===== config.mk =====
export PLATFORM = ihp-sg13g2
export DESIGN_NAME = crc_attach_bus
export DESIGN_NICKNAME = d
export VERILOG_FILES = /design/src/rtl/crc_attach_bus.sv
export SDC_FILE = /design/constraint.sdc
export NUM_CORES = 1
export LEC_CHECK = 0
export ABC_AREA = 1
export BUFFER_PORTS_ARGS = -buffer_cell sg13g2_buf_4
export CAP_MARGIN = 20
export CORE_MARGIN = 17
export CORE_UTILIZATION = 61
export CTS_CLUSTER_DIAMETER = 60
export DETAILED_ROUTE_END_ITERATION = 6
export PLACE_DENSITY_LB_ADDON = 0.05
export SLEW_MARGIN = 20
export SYNTH_ARGS = -nofsm -noshare
export SYNTH_HDL_FRONTEND = slang
export SYNTH_SLANG_ARGS = --single-unit

===== constraint.sdc =====
create_clock -name clk -period 7 [get_ports clk]
set_input_delay 1.75 -clock clk [delete_from_list [all_inputs] [get_ports clk]]
set_output_delay 1.75 -clock clk [all_outputs]
set_load 0.01 [all_outputs]

===== src/rtl/crc_attach_bus.sv =====
// Appends a CRC-24A to each of eight independent serial bit-streams and frames
// the resulting block (payload followed by CRC) onto the interleaver bus.
module crc_attach_bus (
  input  logic       clk,
  input  logic       reset,
  input  logic [7:0] data_in,
  input  logic       data_valid,
  input  logic       blocksize_sel,
  output logic       in_ready,
  output logic [7:0] data_out,
  output logic       CRC_start,
  output logic       CRC_blocksize,
  output logic       CRC_end,
  output logic       error,
  output logic [1:0] fsm_state
);

  // Handshake: a word transfers on a rising edge where data_valid && in_ready.
  // Once a block has started, data_valid must stay high for every payload word;
  // a low data_valid during the payload aborts the block (error pulse).
  // in_ready is low for the 24 CRC cycles and during reset.

  typedef enum logic [1:0] {
    S_IDLE    = 2'd0,
    S_PAYLOAD = 2'd1,
    S_CRC     = 2'd2
  } state_t;

  localparam logic [23:0] POLY      = 24'h864CFB;
  localparam logic [12:0] LEN_SMALL = 13'd1032;
  localparam logic [12:0] LEN_LARGE = 13'd6120;

  state_t          state, state_nx;
  logic [12:0]     cnt, cnt_nx;
  logic [4:0]      crc_idx, crc_idx_nx;
  logic [7:0][23:0] lfsr, lfsr_nx;
  logic [12:0]     limit;
  logic            accept;
  logic            last_payload;

  logic [7:0]      data_nx;
  logic            start_nx;
  logic            end_nx;
  logic            err_nx;
  logic            bsz_nx;
  logic            rdy_nx;

  // Serial CRC-24A step, data entering at the MSB end (non-reflected).
  function automatic logic [23:0] crc_step(input logic [23:0] r, input logic d);
    logic fb;
    fb = r[23] ^ d;
    return {r[22:0], 1'b0} ^ (fb ? POLY : 24'h000000);
  endfunction

  assign limit        = CRC_blocksize ? LEN_LARGE : LEN_SMALL;
  assign accept       = data_valid && in_ready;
  assign last_payload = ((cnt + 13'd1) == limit);
  assign fsm_state    = state;

  // State register
  always_ff @(posedge clk or posedge reset) begin
    if (reset) begin
      state <= S_IDLE;
    end else begin
      state <= state_nx;
    end
  end

  // Next-state logic
  always_comb begin
    state_nx = state;
    case (state)
      S_IDLE: begin
        if (accept) state_nx = S_PAYLOAD;
      end
      S_PAYLOAD: begin
        if (!data_valid)       state_nx = S_IDLE;
        else if (last_payload) state_nx = S_CRC;
      end
      S_CRC: begin
        if (crc_idx == 5'd23) state_nx = S_IDLE;
      end
      default: state_nx = S_IDLE;
    endcase
  end

  // Output and datapath next values; everything is registered below
  always_comb begin
    cnt_nx     = cnt;
    crc_idx_nx = crc_idx;
    lfsr_nx    = lfsr;
    data_nx    = 8'h00;
    start_nx   = 1'b0;
    end_nx     = 1'b0;
    err_nx     = 1'b0;
    bsz_nx     = CRC_blocksize;
    rdy_nx     = (state_nx != S_CRC);
    case (state)
      S_IDLE: begin
        if (accept) begin
          bsz_nx   = blocksize_sel;
          data_nx  = data_in;
          start_nx = 1'b1;
          cnt_nx   = 13'd1;
          for (int i = 0; i < 8; i++) lfsr_nx[i] = crc_step(lfsr[i], data_in[i]);
        end
      end
      S_PAYLOAD: begin
        if (data_valid) begin
          data_nx    = data_in;
          cnt_nx     = cnt + 13'd1;
          crc_idx_nx = 5'd0;
          for (int i = 0; i < 8; i++) lfsr_nx[i] = crc_step(lfsr[i], data_in[i]);
        end else begin
          err_nx  = 1'b1;
          cnt_nx  = 13'd0;
          lfsr_nx = '0;
        end
      end
      S_CRC: begin
        // Remainder shifts out MSB first with no feedback.
        for (int i = 0; i < 8; i++) begin
          data_nx[i] = lfsr[i][23];
          lfsr_nx[i] = {lfsr[i][22:0], 1'b0};
        end
        crc_idx_nx = crc_idx + 5'd1;
        if (crc_idx == 5'd23) begin
          end_nx     = 1'b1;
          crc_idx_nx = 5'd0;
          cnt_nx     = 13'd0;
          lfsr_nx    = '0;
        end
      end
      default: begin
        cnt_nx     = 13'd0;
        crc_idx_nx = 5'd0;
        lfsr_nx    = '0;
      end
    endcase
  end

  // Datapath and output registers
  always_ff @(posedge clk or posedge reset) begin
    if (reset) begin
      cnt           <= 13'd0;
      crc_idx       <= 5'd0;
      lfsr          <= '0;
      data_out      <= 8'h00;
      CRC_start     <= 1'b0;
      CRC_end       <= 1'b0;
      error         <= 1'b0;
      CRC_blocksize <= 1'b0;
      in_ready      <= 1'b0;
    end else begin
      cnt           <= cnt_nx;
      crc_idx       <= crc_idx_nx;
      lfsr          <= lfsr_nx;
      data_out      <= data_nx;
      CRC_start     <= start_nx;
      CRC_end       <= end_nx;
      error         <= err_nx;
      CRC_blocksize <= bsz_nx;
      in_ready      <= rdy_nx;
    end
  end

endmodule


==> summary.txt, run 1 <==
Timing
  • Final Hold Fails: 0
  • Setup TNS: 0 ps
  • Final Critical Period: 3330 ps
  • Worst slew pin tran: 648 ps
  • RSZ-0062 raised after global routing: false
  • Slew HR: roughly 74%
  • Max-fanout violation count: 0
  • Setup ws final: 3670 ps
  • Max Slew Vio Count: 0
  • Max frequency: 300 MHz
  • Clock Skew: approximately 3.3 ps
  • Setup violations, final: 0
  • Final worst-path cycle share: between 40% and 50%

Synthesis
  • Synthesized area: approximately 20000 um^2
  • Syn Nets: between 1000 and 1500
  • Yosys reg bits: 225
  • Synth Flop Type: dfrbpq_1
  • Largest cells by area after synthesis: dfrbpq_1 (56%), o21ai_1 (15%), a21o_1 (6.4%)
  • Post-synth top area cell: dfrbpq_1
  • Synthesized instance count: 1211
  • Synth warnings: 1
  • Top post-synthesis cells by count: o21ai_1 (327), dfrbpq_1 (225), inv_1 (178), nand3_1 (101), a21o_1 (98)
  • Netlist cell types: 22
  • Synth top area share: 56.4%
  • Count leader, synth: o21ai_1
  • Syn_area_per_cell: 16.1 um^2
  • Seq/Total Area, Yosys: 56.4%

Die
  • Initial Util: 62.9%
  • Row count: 46
  • Tapcells: 0
  • Core area: 31000 um^2
  • Die Height: 213 um
  • Die area: 45400 um^2
  • Top-Level Pins: 27
  • Die Width: about 210 um

Flow run
  • Max Cap Violations: 0

Clock network
  • CTS Sinks: 225
  • H-tree Lvls: 3
  • Clk root buf: buf_8
  • Post-CTS Resized: 0
  • Post-CTS Setup Bufs: 0
  • Num CTS Buffers: 39
  • Post-CTS Hold Buffers: 0
  • CTS Buffer Depth: 3
  • CTS tree: done
  • Worst skew pair latency: 290 ps
  • Clock slew at reported path FFs: around 20 ps

Worst hold path
  • HP Class: reg -> reg

Setup path
  • Crit path arrival time: 3510 ps
  • Critical-path cell list: buf_4, nand2_1, nand2_1, buf_1, buf_1, buf_1, buf_1, buf_1, buf_1, nand2_1, a22oi_1, a21o_1
  • Crit-path max cell delay: 200 ps
  • Crit path top cell by count: buf_1
  • Crit-path slowest cell: buf_1
  • Critical path class: in -> reg
  • CP endpoint kind: flop
  • CP required: 7170 ps
  • CP max FO: 8
  • Crit start category: input pin

GRT
  • Grt ovf: 0
  • First-pass GRT wire length: 51700 um
  • Initial antenna violation count: 0
  • Largest net degree at the start of global routing: 9
  • Tot GR Track Use: 9.23%
  • Number of global-route vias before repair: 8631

Routing
  • Wirelength, routed: 31300 um
  • Detailed-route via count: 8628
  • Wire length per cell: 23.2 um
  • DRC violation total after the first TritonRoute iteration: 443
  • Drt drc: 0
  • Via-to-Cell Ratio: between 6 and 7
  • Antenna viol nets, final: 0
  • First drt pass iteration count: 5

Outcome
  • Status: complete, no violations

Layout
  • Layout Nets: between 1000 and 1500
  • Multi-input gate area: 6860 um^2
  • Antenna diodes: 0
  • Register area: around 11000 um^2
  • Share of layout cells above drive strength 1: between 5 and 6%
  • Fin cells: about 1400
  • Layout area overhead: 12.9%
  • Fillcell total: 1407

Placed design
  • Buffers on Ports: 26
  • RD Place Congestion: roughly 0.44
  • Pre-CTS WS: ~3400 ps
  • Placed Cells: approximately 1300
  • DP Wirelength: ~22000 um

Power
  • Pwr dens: 206 nW/um^2
  • Lkg Pwr: 710 nW
  • Maximum VDD drop: just under 3000 uV
  • Final Power: 4.54 mW
area by class of cell:
class,instances,share of cell area [%]
Clock buffer,41,7.54
Clock inverter,11,0.304
Inverter,179,4.43
Multi-Input combinational cell,717,31.1
Sequential cell,225,50.0
Timing Repair Buffer,177,6.68
worst paths after layout:
check	from	endpoint	slack, ps	depth (start not counted)
max	data_valid	lfsr[62]	3670	12
min	lfsr[104]	lfsr[105]	290	2
max reg2reg	fsm_state[0]	lfsr[62]	4980	11
min reg2reg	lfsr[104]	lfsr[105]	290	2
max in group asynchronous	reset	lfsr[69]	4080	7
min in group asynchronous	reset	lfsr[101]	1790	2
critical path: cells and delay by family:
kind	cells	cell delay (ps)
AOI/OAI and AO/OA	2	210
buffers and inverters	7	1210
and+or+nand+nor	3	330
layer usage:
metal	vias up	wire (um)	share of wire, %	global-route usage [%]
Metal1	4545	-	-	-
Metal2	3928	16900	54	23.2
Metal3	155	13700	44	14.6
Metal4	0	746	2.4	0
Metal5	-	0	0	0
sequential cells by signal, indices dropped and copies added, names as in the netlist:
| signal | cells |
|---|---|
| lfsr | 192 |
| cnt | 13 |
| data_out | 8 |
| crc_idx | 5 |
| fsm_state | 2 |
| CRC_blocksize | 1 |
| CRC_end | 1 |
| CRC_start | 1 |
| error | 1 |
| in_ready | 1 |
layout by cell type, fill, tap and decap left out, drive strengths merged, types with 4 or more instances in the layout:
master | Yosys | final
nand4 | 4 | 4
nor3 | 4 | 4
nand3 | 101 | 101
nor2 | 24 | 24
xnor2 | 14 | 14
a21oi | 7 | 7
a21o | 98 | 98
nor2b | 4 | 4
dfrbpq | 225 | 225
a22oi | 43 | 43
nand2 | 88 | 88
buf | 90 | 218
inv | 179 | 190
o21ai | 327 | 327
metrics by stage:
stage	area (um^2)	util, %	hold WS [ps]
2_1_floorplan	19500	-	272
3_3_place_gp	20300	65.5	275
3_5_place_dp	20300	65.5	282
4_1_cts	22100	71.0	285
5_1_grt	22100	71.0	297
6_report	22100	71.0	288
cells by family after synthesis:
family	synth area share, %
AO/OA/AOI/OAI	24.3
buffers and inverters	8.50
AND/OR/NAND/NOR	9.78
flip-flops	56.4
XOR/XNOR	1.04
where the power goes:
group / internal [mW] / switching, mW
logic: 0.344 / 0.504
clock network: 0.763 / 0.384
registers: 2.39 / 0.150
total: 3.50 / 1.04
No activity file was read; power rests on OpenSTA's default activity.
==> run 2, diff against run 1 <==
CORE_UTILIZATION = 55   (was 61)
clock period = 2.7 ns   (was 7 ns; I/O delays follow)
==> run 2 against run 1 <==
Sequential power rose to 2.6 times the previous value; sequential share of layout area fell by 0.36 points; critical path depth fell by 5; utilization fell by 7.3 points; critical path type unchanged; critical endpoint is now lfsr[59]; highest routed layer is now Metal5.
==> summary.txt, run 2 (synthesis gave the netlist of run 1 again) <==
Outcome
  • Status: complete, no violations

Power
  • P_sw: 2.73 mW
  • Final Power: ~12 mW
  • Lkg Pwr: 937 nW
  • Seq pwr share: around 56%
  • Combinational power share: 18.9%
  • Pwr dens: 534 nW/um^2
  • Maximum VDD drop: 7720 uV
  • Clock power frac: between 20% and 30%
  • Sw frac: 23.0%
  • Pint: 9.15 mW

Clock network
  • CTS tree: done
  • Post-CTS Setup Bufs: 0
  • Post-CTS Resized: 0
  • CTS Buffer Depth: 3
  • Num CTS Buffers: 39
  • Clock slew at reported path FFs: 20 ps
  • CTS Sinks: around 230
  • Post-CTS Hold Buffers: 0
  • Worst skew pair latency: 290 ps
  • H-tree Lvls: 3
  • Clk root buf: buf_8

Timing
  • Clock Skew: between 4 and 5 ps
  • Final hold slack: 286 ps
  • Final Critical Period: 2000 ps
  • Setup violations, final: 0
  • Max-fanout violation count: 0
  • Setup ws final: about 700 ps
  • Worst slew pin tran: 584 ps
  • Final Hold Fails: 0
  • Max Slew Vio Count: 0
  • Max frequency: 499 MHz
  • Setup TNS: 0 ps
  • Slew HR: 76.7%
  • RSZ-0062 raised after global routing: false
  • Final worst-path cycle share: 74.2%

Die
  • Die Height: 222 um
  • Die area: 49500 um^2
  • Tapcells: 0
  • Die Width: 222 um
  • Core area: 34900 um^2
  • Row count: 49
  • Initial Util: a little under three fifths
  • Top-Level Pins: 27

Routing
  • Via-to-Cell Ratio: 6.30
  • Drt drc: 0
  • DRC violation total after the first TritonRoute iteration: approximately 410
  • Antenna viol nets, final: 0
  • Wirelength, routed: between 30000 and 40000 um
  • First drt pass iteration count: 4
  • Detailed-route via count: 8585
  • Wire length per cell: 24.5 um

Layout
  • Layout Nets: between 1000 and 1500
  • Share of layout cells above drive strength 1: about 6.6%
  • Layout area overhead: 13.7%
  • Fillcell total: 1721
  • Cell area after layout: 22200 um^2
  • Max reg flops: 192
  • Antenna diodes: 0
  • Most common cell after layout, fill and taps aside: o21ai_1
  • Fin cells: ~1400
  • Reg with most FFs: lfsr
  • Largest regs: lfsr x192, cnt x13, data_out x8
  • Layout Utilization: a little under two thirds
  • Most frequent cells in the layout: o21ai_1 (327), dfrbpq_1 (225), inv_1 (182), buf_1 (154), nand3_1 (101)

Setup path
  • CP max FO: 8
  • Critical path class: in -> reg
  • R2r endpoint: lfsr[59]
  • CP endpoint kind: flop
  • Reg2Reg Setup Slack: between 800 and 900 ps
  • Crit path arrival time: between 2000 and 2500 ps
  • RR Startpoint: crc_idx[1]
  • CP required: 2870 ps
  • Crit start category: input pin
  • Worst reg-to-reg path cell count: 10

Placed design
  • DP Wirelength: 23400 um
  • Placed inst area: 20500 um^2
  • Buffers on Ports: 26
  • Placed Cells: 1312
  • RD Place Congestion: 0.440
  • Pre-CTS WS: just over 400 ps

GRT
  • Tot GR Track Use: 9.03%
  • Grt ovf: 0
  • First-pass GRT wire length: between 50000 and 60000 um
  • Number of global-route vias before repair: 8935
  • Initial antenna violation count: 0
  • Largest net degree at the start of global routing: 9

Worst hold path
  • WHS Endpoint: lfsr[146]
  • Hold Crit Start: lfsr[145]
  • HP Class: reg -> reg
  • Hold path cells: 2

Flow run
  • Max Cap Violations: 0
run 2: cell count changes in the layout (fill, tap and decap cells not counted), moves of 2 or more:
cell   change
buf_2      +9
buf_4      +2
inv_1      -3
buf_1      +3
buf_8      +2
inv_2      -2
run 2: area by class of cell:
cell class,count,area [um^2],share of cell area (%)
flip-flops and latches,225,11000,49.6
inverters,179,982,4.42
repair buffers,191,1610,7.23
clock buffers,43,1710,7.70
multi-input cells,717,6860,30.9
clock inverters,7,41.7,0.188
run 2: worst max-delay path, stage by stage:
cell,delay (ps)
buf_4,80
o21ai_1,200
buf_1,220
nor2_1,400
nand2_1,350
a22oi_1,150
a21o_1,90
run 2: metal layers:
| metal | routed length, um | GRT usage, % |
|---|---|---|
| Metal3 | 15000 | 15.1 |
| Metal5 | 50 | 0 |
| Metal2 | 17800 | 21.6 |
| Metal4 | 597 | 0.0798 |
run 2: power by group through the flow:
| stage | clock network (mW) | registers [mW] | logic, mW |
|---|---|---|---|
| after CTS | 3.07 | 6.59 | 2.24 |
| after global placement | 0 | 6.61 | 2.17 |
| after floorplan | 0 | 6.53 | 1.70 |
| after detailed placement | 0 | 6.63 | 2.21 |
| after global routing | 3.19 | 6.67 | 2.55 |
| final | 3.04 | 6.59 | 2.25 |
run 2: worst max path at each step:
stage,endpoint,startpoint,depth (start not counted)
floorplan,CRC_blocksize,reset,1
global placement,lfsr[55],data_valid,7
detailed placement,lfsr[55],data_valid,7
CTS,lfsr[55],data_valid,7
global route,fsm_state[0],cnt[0],11
finish,lfsr[59],data_valid,7
==> run 3, diff against run 2 <==
CORE_UTILIZATION = 61   (was 55)
clock period = 1.9 ns   (was 2.7 ns; I/O delays follow)
==> run 3 against run 2 <==
Clock power increased by 39%; critical path depth increased by 2; critical path type is now reg -> reg; clock skew about the same; non-clock buffer count increased by 34; sequential power increased by 42%; cell count increased by 2.5%.
==> summary.txt, run 3 (synthesis gave the netlist of run 1 again) <==
Outcome
  • Status: complete, no violations

Setup path
  • CP endpoint kind: flop
  • Cell class contributing the biggest share of worst-path delay: buffers and inverters
  • Worst setup path endpoint: lfsr[62]
  • Bufs and invs on worst path: 3
  • Crit-path slowest cell: buf_1
  • Reg2Reg Setup Slack: 180 ps
  • RR Startpoint: crc_idx[1]
  • Crit start category: flop
  • Crit path arrival time: 1890 ps
  • CP max FO: 8
  • Worst reg-to-reg path cell count: 9
  • Critical path class: reg -> reg
  • R2r endpoint: lfsr[62]
  • Crit. path cell count: 9
  • Critical path startpoint: crc_idx[1]
  • Crit-path max cell delay: 220 ps
  • Critical-path cell list: nand2_1, nor2_1, nand3_1, nand2_1, buf_1, buf_1, buf_1, a22oi_1, a21o_1
  • Crit path top cell by count: buf_1
  • CP required: 2070 ps

Routing
  • DRC violation total after the first TritonRoute iteration: 496
  • Antenna viol nets, final: 0
  • First drt pass iteration count: 5
  • Wire length per cell: 23.9 um
  • Detailed-route via count: 8858
  • Via-to-Cell Ratio: 6.35
  • Wirelength, routed: 33400 um
  • Drt drc: 0

Clock network
  • H-tree Lvls: 3
  • CTS Sinks: about 230
  • Num CTS Buffers: 39
  • Post-CTS Setup Bufs: 0
  • Worst skew pair latency: between 200 and 300 ps
  • Clock slew at reported path FFs: 20 ps
  • Post-CTS Resized: 0
  • CTS Buffer Depth: 3
  • Clk root buf: buf_8
  • CTS tree: done
  • Post-CTS Hold Buffers: 0

Layout
  • Layout Nets: 1399
  • Reg with most FFs: lfsr
  • Max reg flops: 192
  • Layout Utilization: between 70 and 80%
  • Fin cells: approximately 1400
  • Antenna diodes: 0
  • Largest regs: lfsr x192, cnt x13, data_out x8
  • Most common cell after layout, fill and taps aside: o21ai_1
  • Share of layout cells above drive strength 1: 6.88%
  • Most frequent cells in the layout: o21ai_1 (327), dfrbpq_1 (225), buf_1 (184), inv_1 (180), nand3_1 (101)
  • Layout area overhead: 15.0%

Timing
  • Final hold slack: 288 ps
  • Max-fanout violation count: 0
  • Final Critical Period: 1720 ps
  • Slew HR: slightly above 80%
  • Max frequency: 582 MHz
  • Max Slew Vio Count: 0
  • RSZ-0062 raised after global routing: false
  • Setup violations, final: 0
  • Clock Skew: 3.93 ps
  • Worst slew pin tran: 455 ps
  • Final Hold Fails: 0
  • Setup TNS: 0 ps
  • Final worst-path cycle share: 90.4%

Die
  • Row count: 46
  • Die Height: approximately 210 um
  • Die area: 45400 um^2
  • Top-Level Pins: 27
  • Tapcells: 0
  • Core area: 31000 um^2
  • Initial Util: a little over three fifths
  • Die Width: 213 um

Power
  • Maximum VDD drop: ~13000 uV
  • Final Power: 16.9 mW
  • Lkg Pwr: around 700 nW
  • Pwr dens: 750 nW/um^2

Placed design
  • Placed Cells: 1346
  • Buffers on Ports: 26
  • RD Place Congestion: 0.442
  • DP Wirelength: 24200 um

Worst hold path
  • HP Class: reg -> reg

GRT
  • Initial antenna violation count: 0
  • First-pass GRT wire length: 55400 um
  • Number of global-route vias before repair: 8952
  • Largest net degree at the start of global routing: 9
  • Grt ovf: 0
  • Tot GR Track Use: 9.96%

Flow run
  • Max Cap Violations: 0
run 3: how the worst min path moves through the flow:
stage | startpoint | end | slack [ps] | depth (start not counted)
floorplan | lfsr[103] | lfsr[104] | 270 | 2
global placement | lfsr[128] | lfsr[129] | 280 | 2
detailed placement | lfsr[183] | lfsr[184] | 280 | 2
CTS | lfsr[62] | lfsr[63] | 290 | 2
global route | lfsr[19] | lfsr[20] | 300 | 2
finish | lfsr[139] | lfsr[140] | 290 | 2
run 3: where the power goes:
| group | total [mW] | switching (mW) | internal [mW] |
|---|---|---|---|
| Sequential | 9.39 | 0.562 | 8.82 |
| Clock | 4.22 | 1.41 | 2.81 |
| Combinational | 3.25 | 1.92 | 1.33 |
| Total | 16.9 | 3.89 | 13.0 |
run 3: through the flow:
step                      cell area [um^2]  worst slack, ps
after global placement               20800              111
after global routing                 22500             29.2
after detailed placement             20800              115
after floorplan                      19500              228
after CTS                            22500              197
final                                22500              183
run 3: layout make-up:
type,count,area (um^2)
sequential,225,11000
fill,1336,8570
multi-input combinational,717,6860
timing repair buffer,225,1890
clock buffer,41,1660
inverter,179,982
clock inverter,9,59.9
run 3: worst reg2reg max path, delay by kind of cell, from the launching register on:
family | cells | stage delay (ps)
buffers and inverters | 3 | 650
AOI/OAI and AO/OA | 2 | 220
and+or+nand+nor | 4 | 530
DFF | 1 | 200
run 3: per-layer routing:
metal	part of all wire (%)	up-vias	wire length (um)	track usage (%)
Metal1	-	4648	-	-
Metal2	54	4010	17900	25.1
Metal3	43	200	14400	15.7
Metal4	3.2	0	1060	0.107
Metal5	0	-	0	0
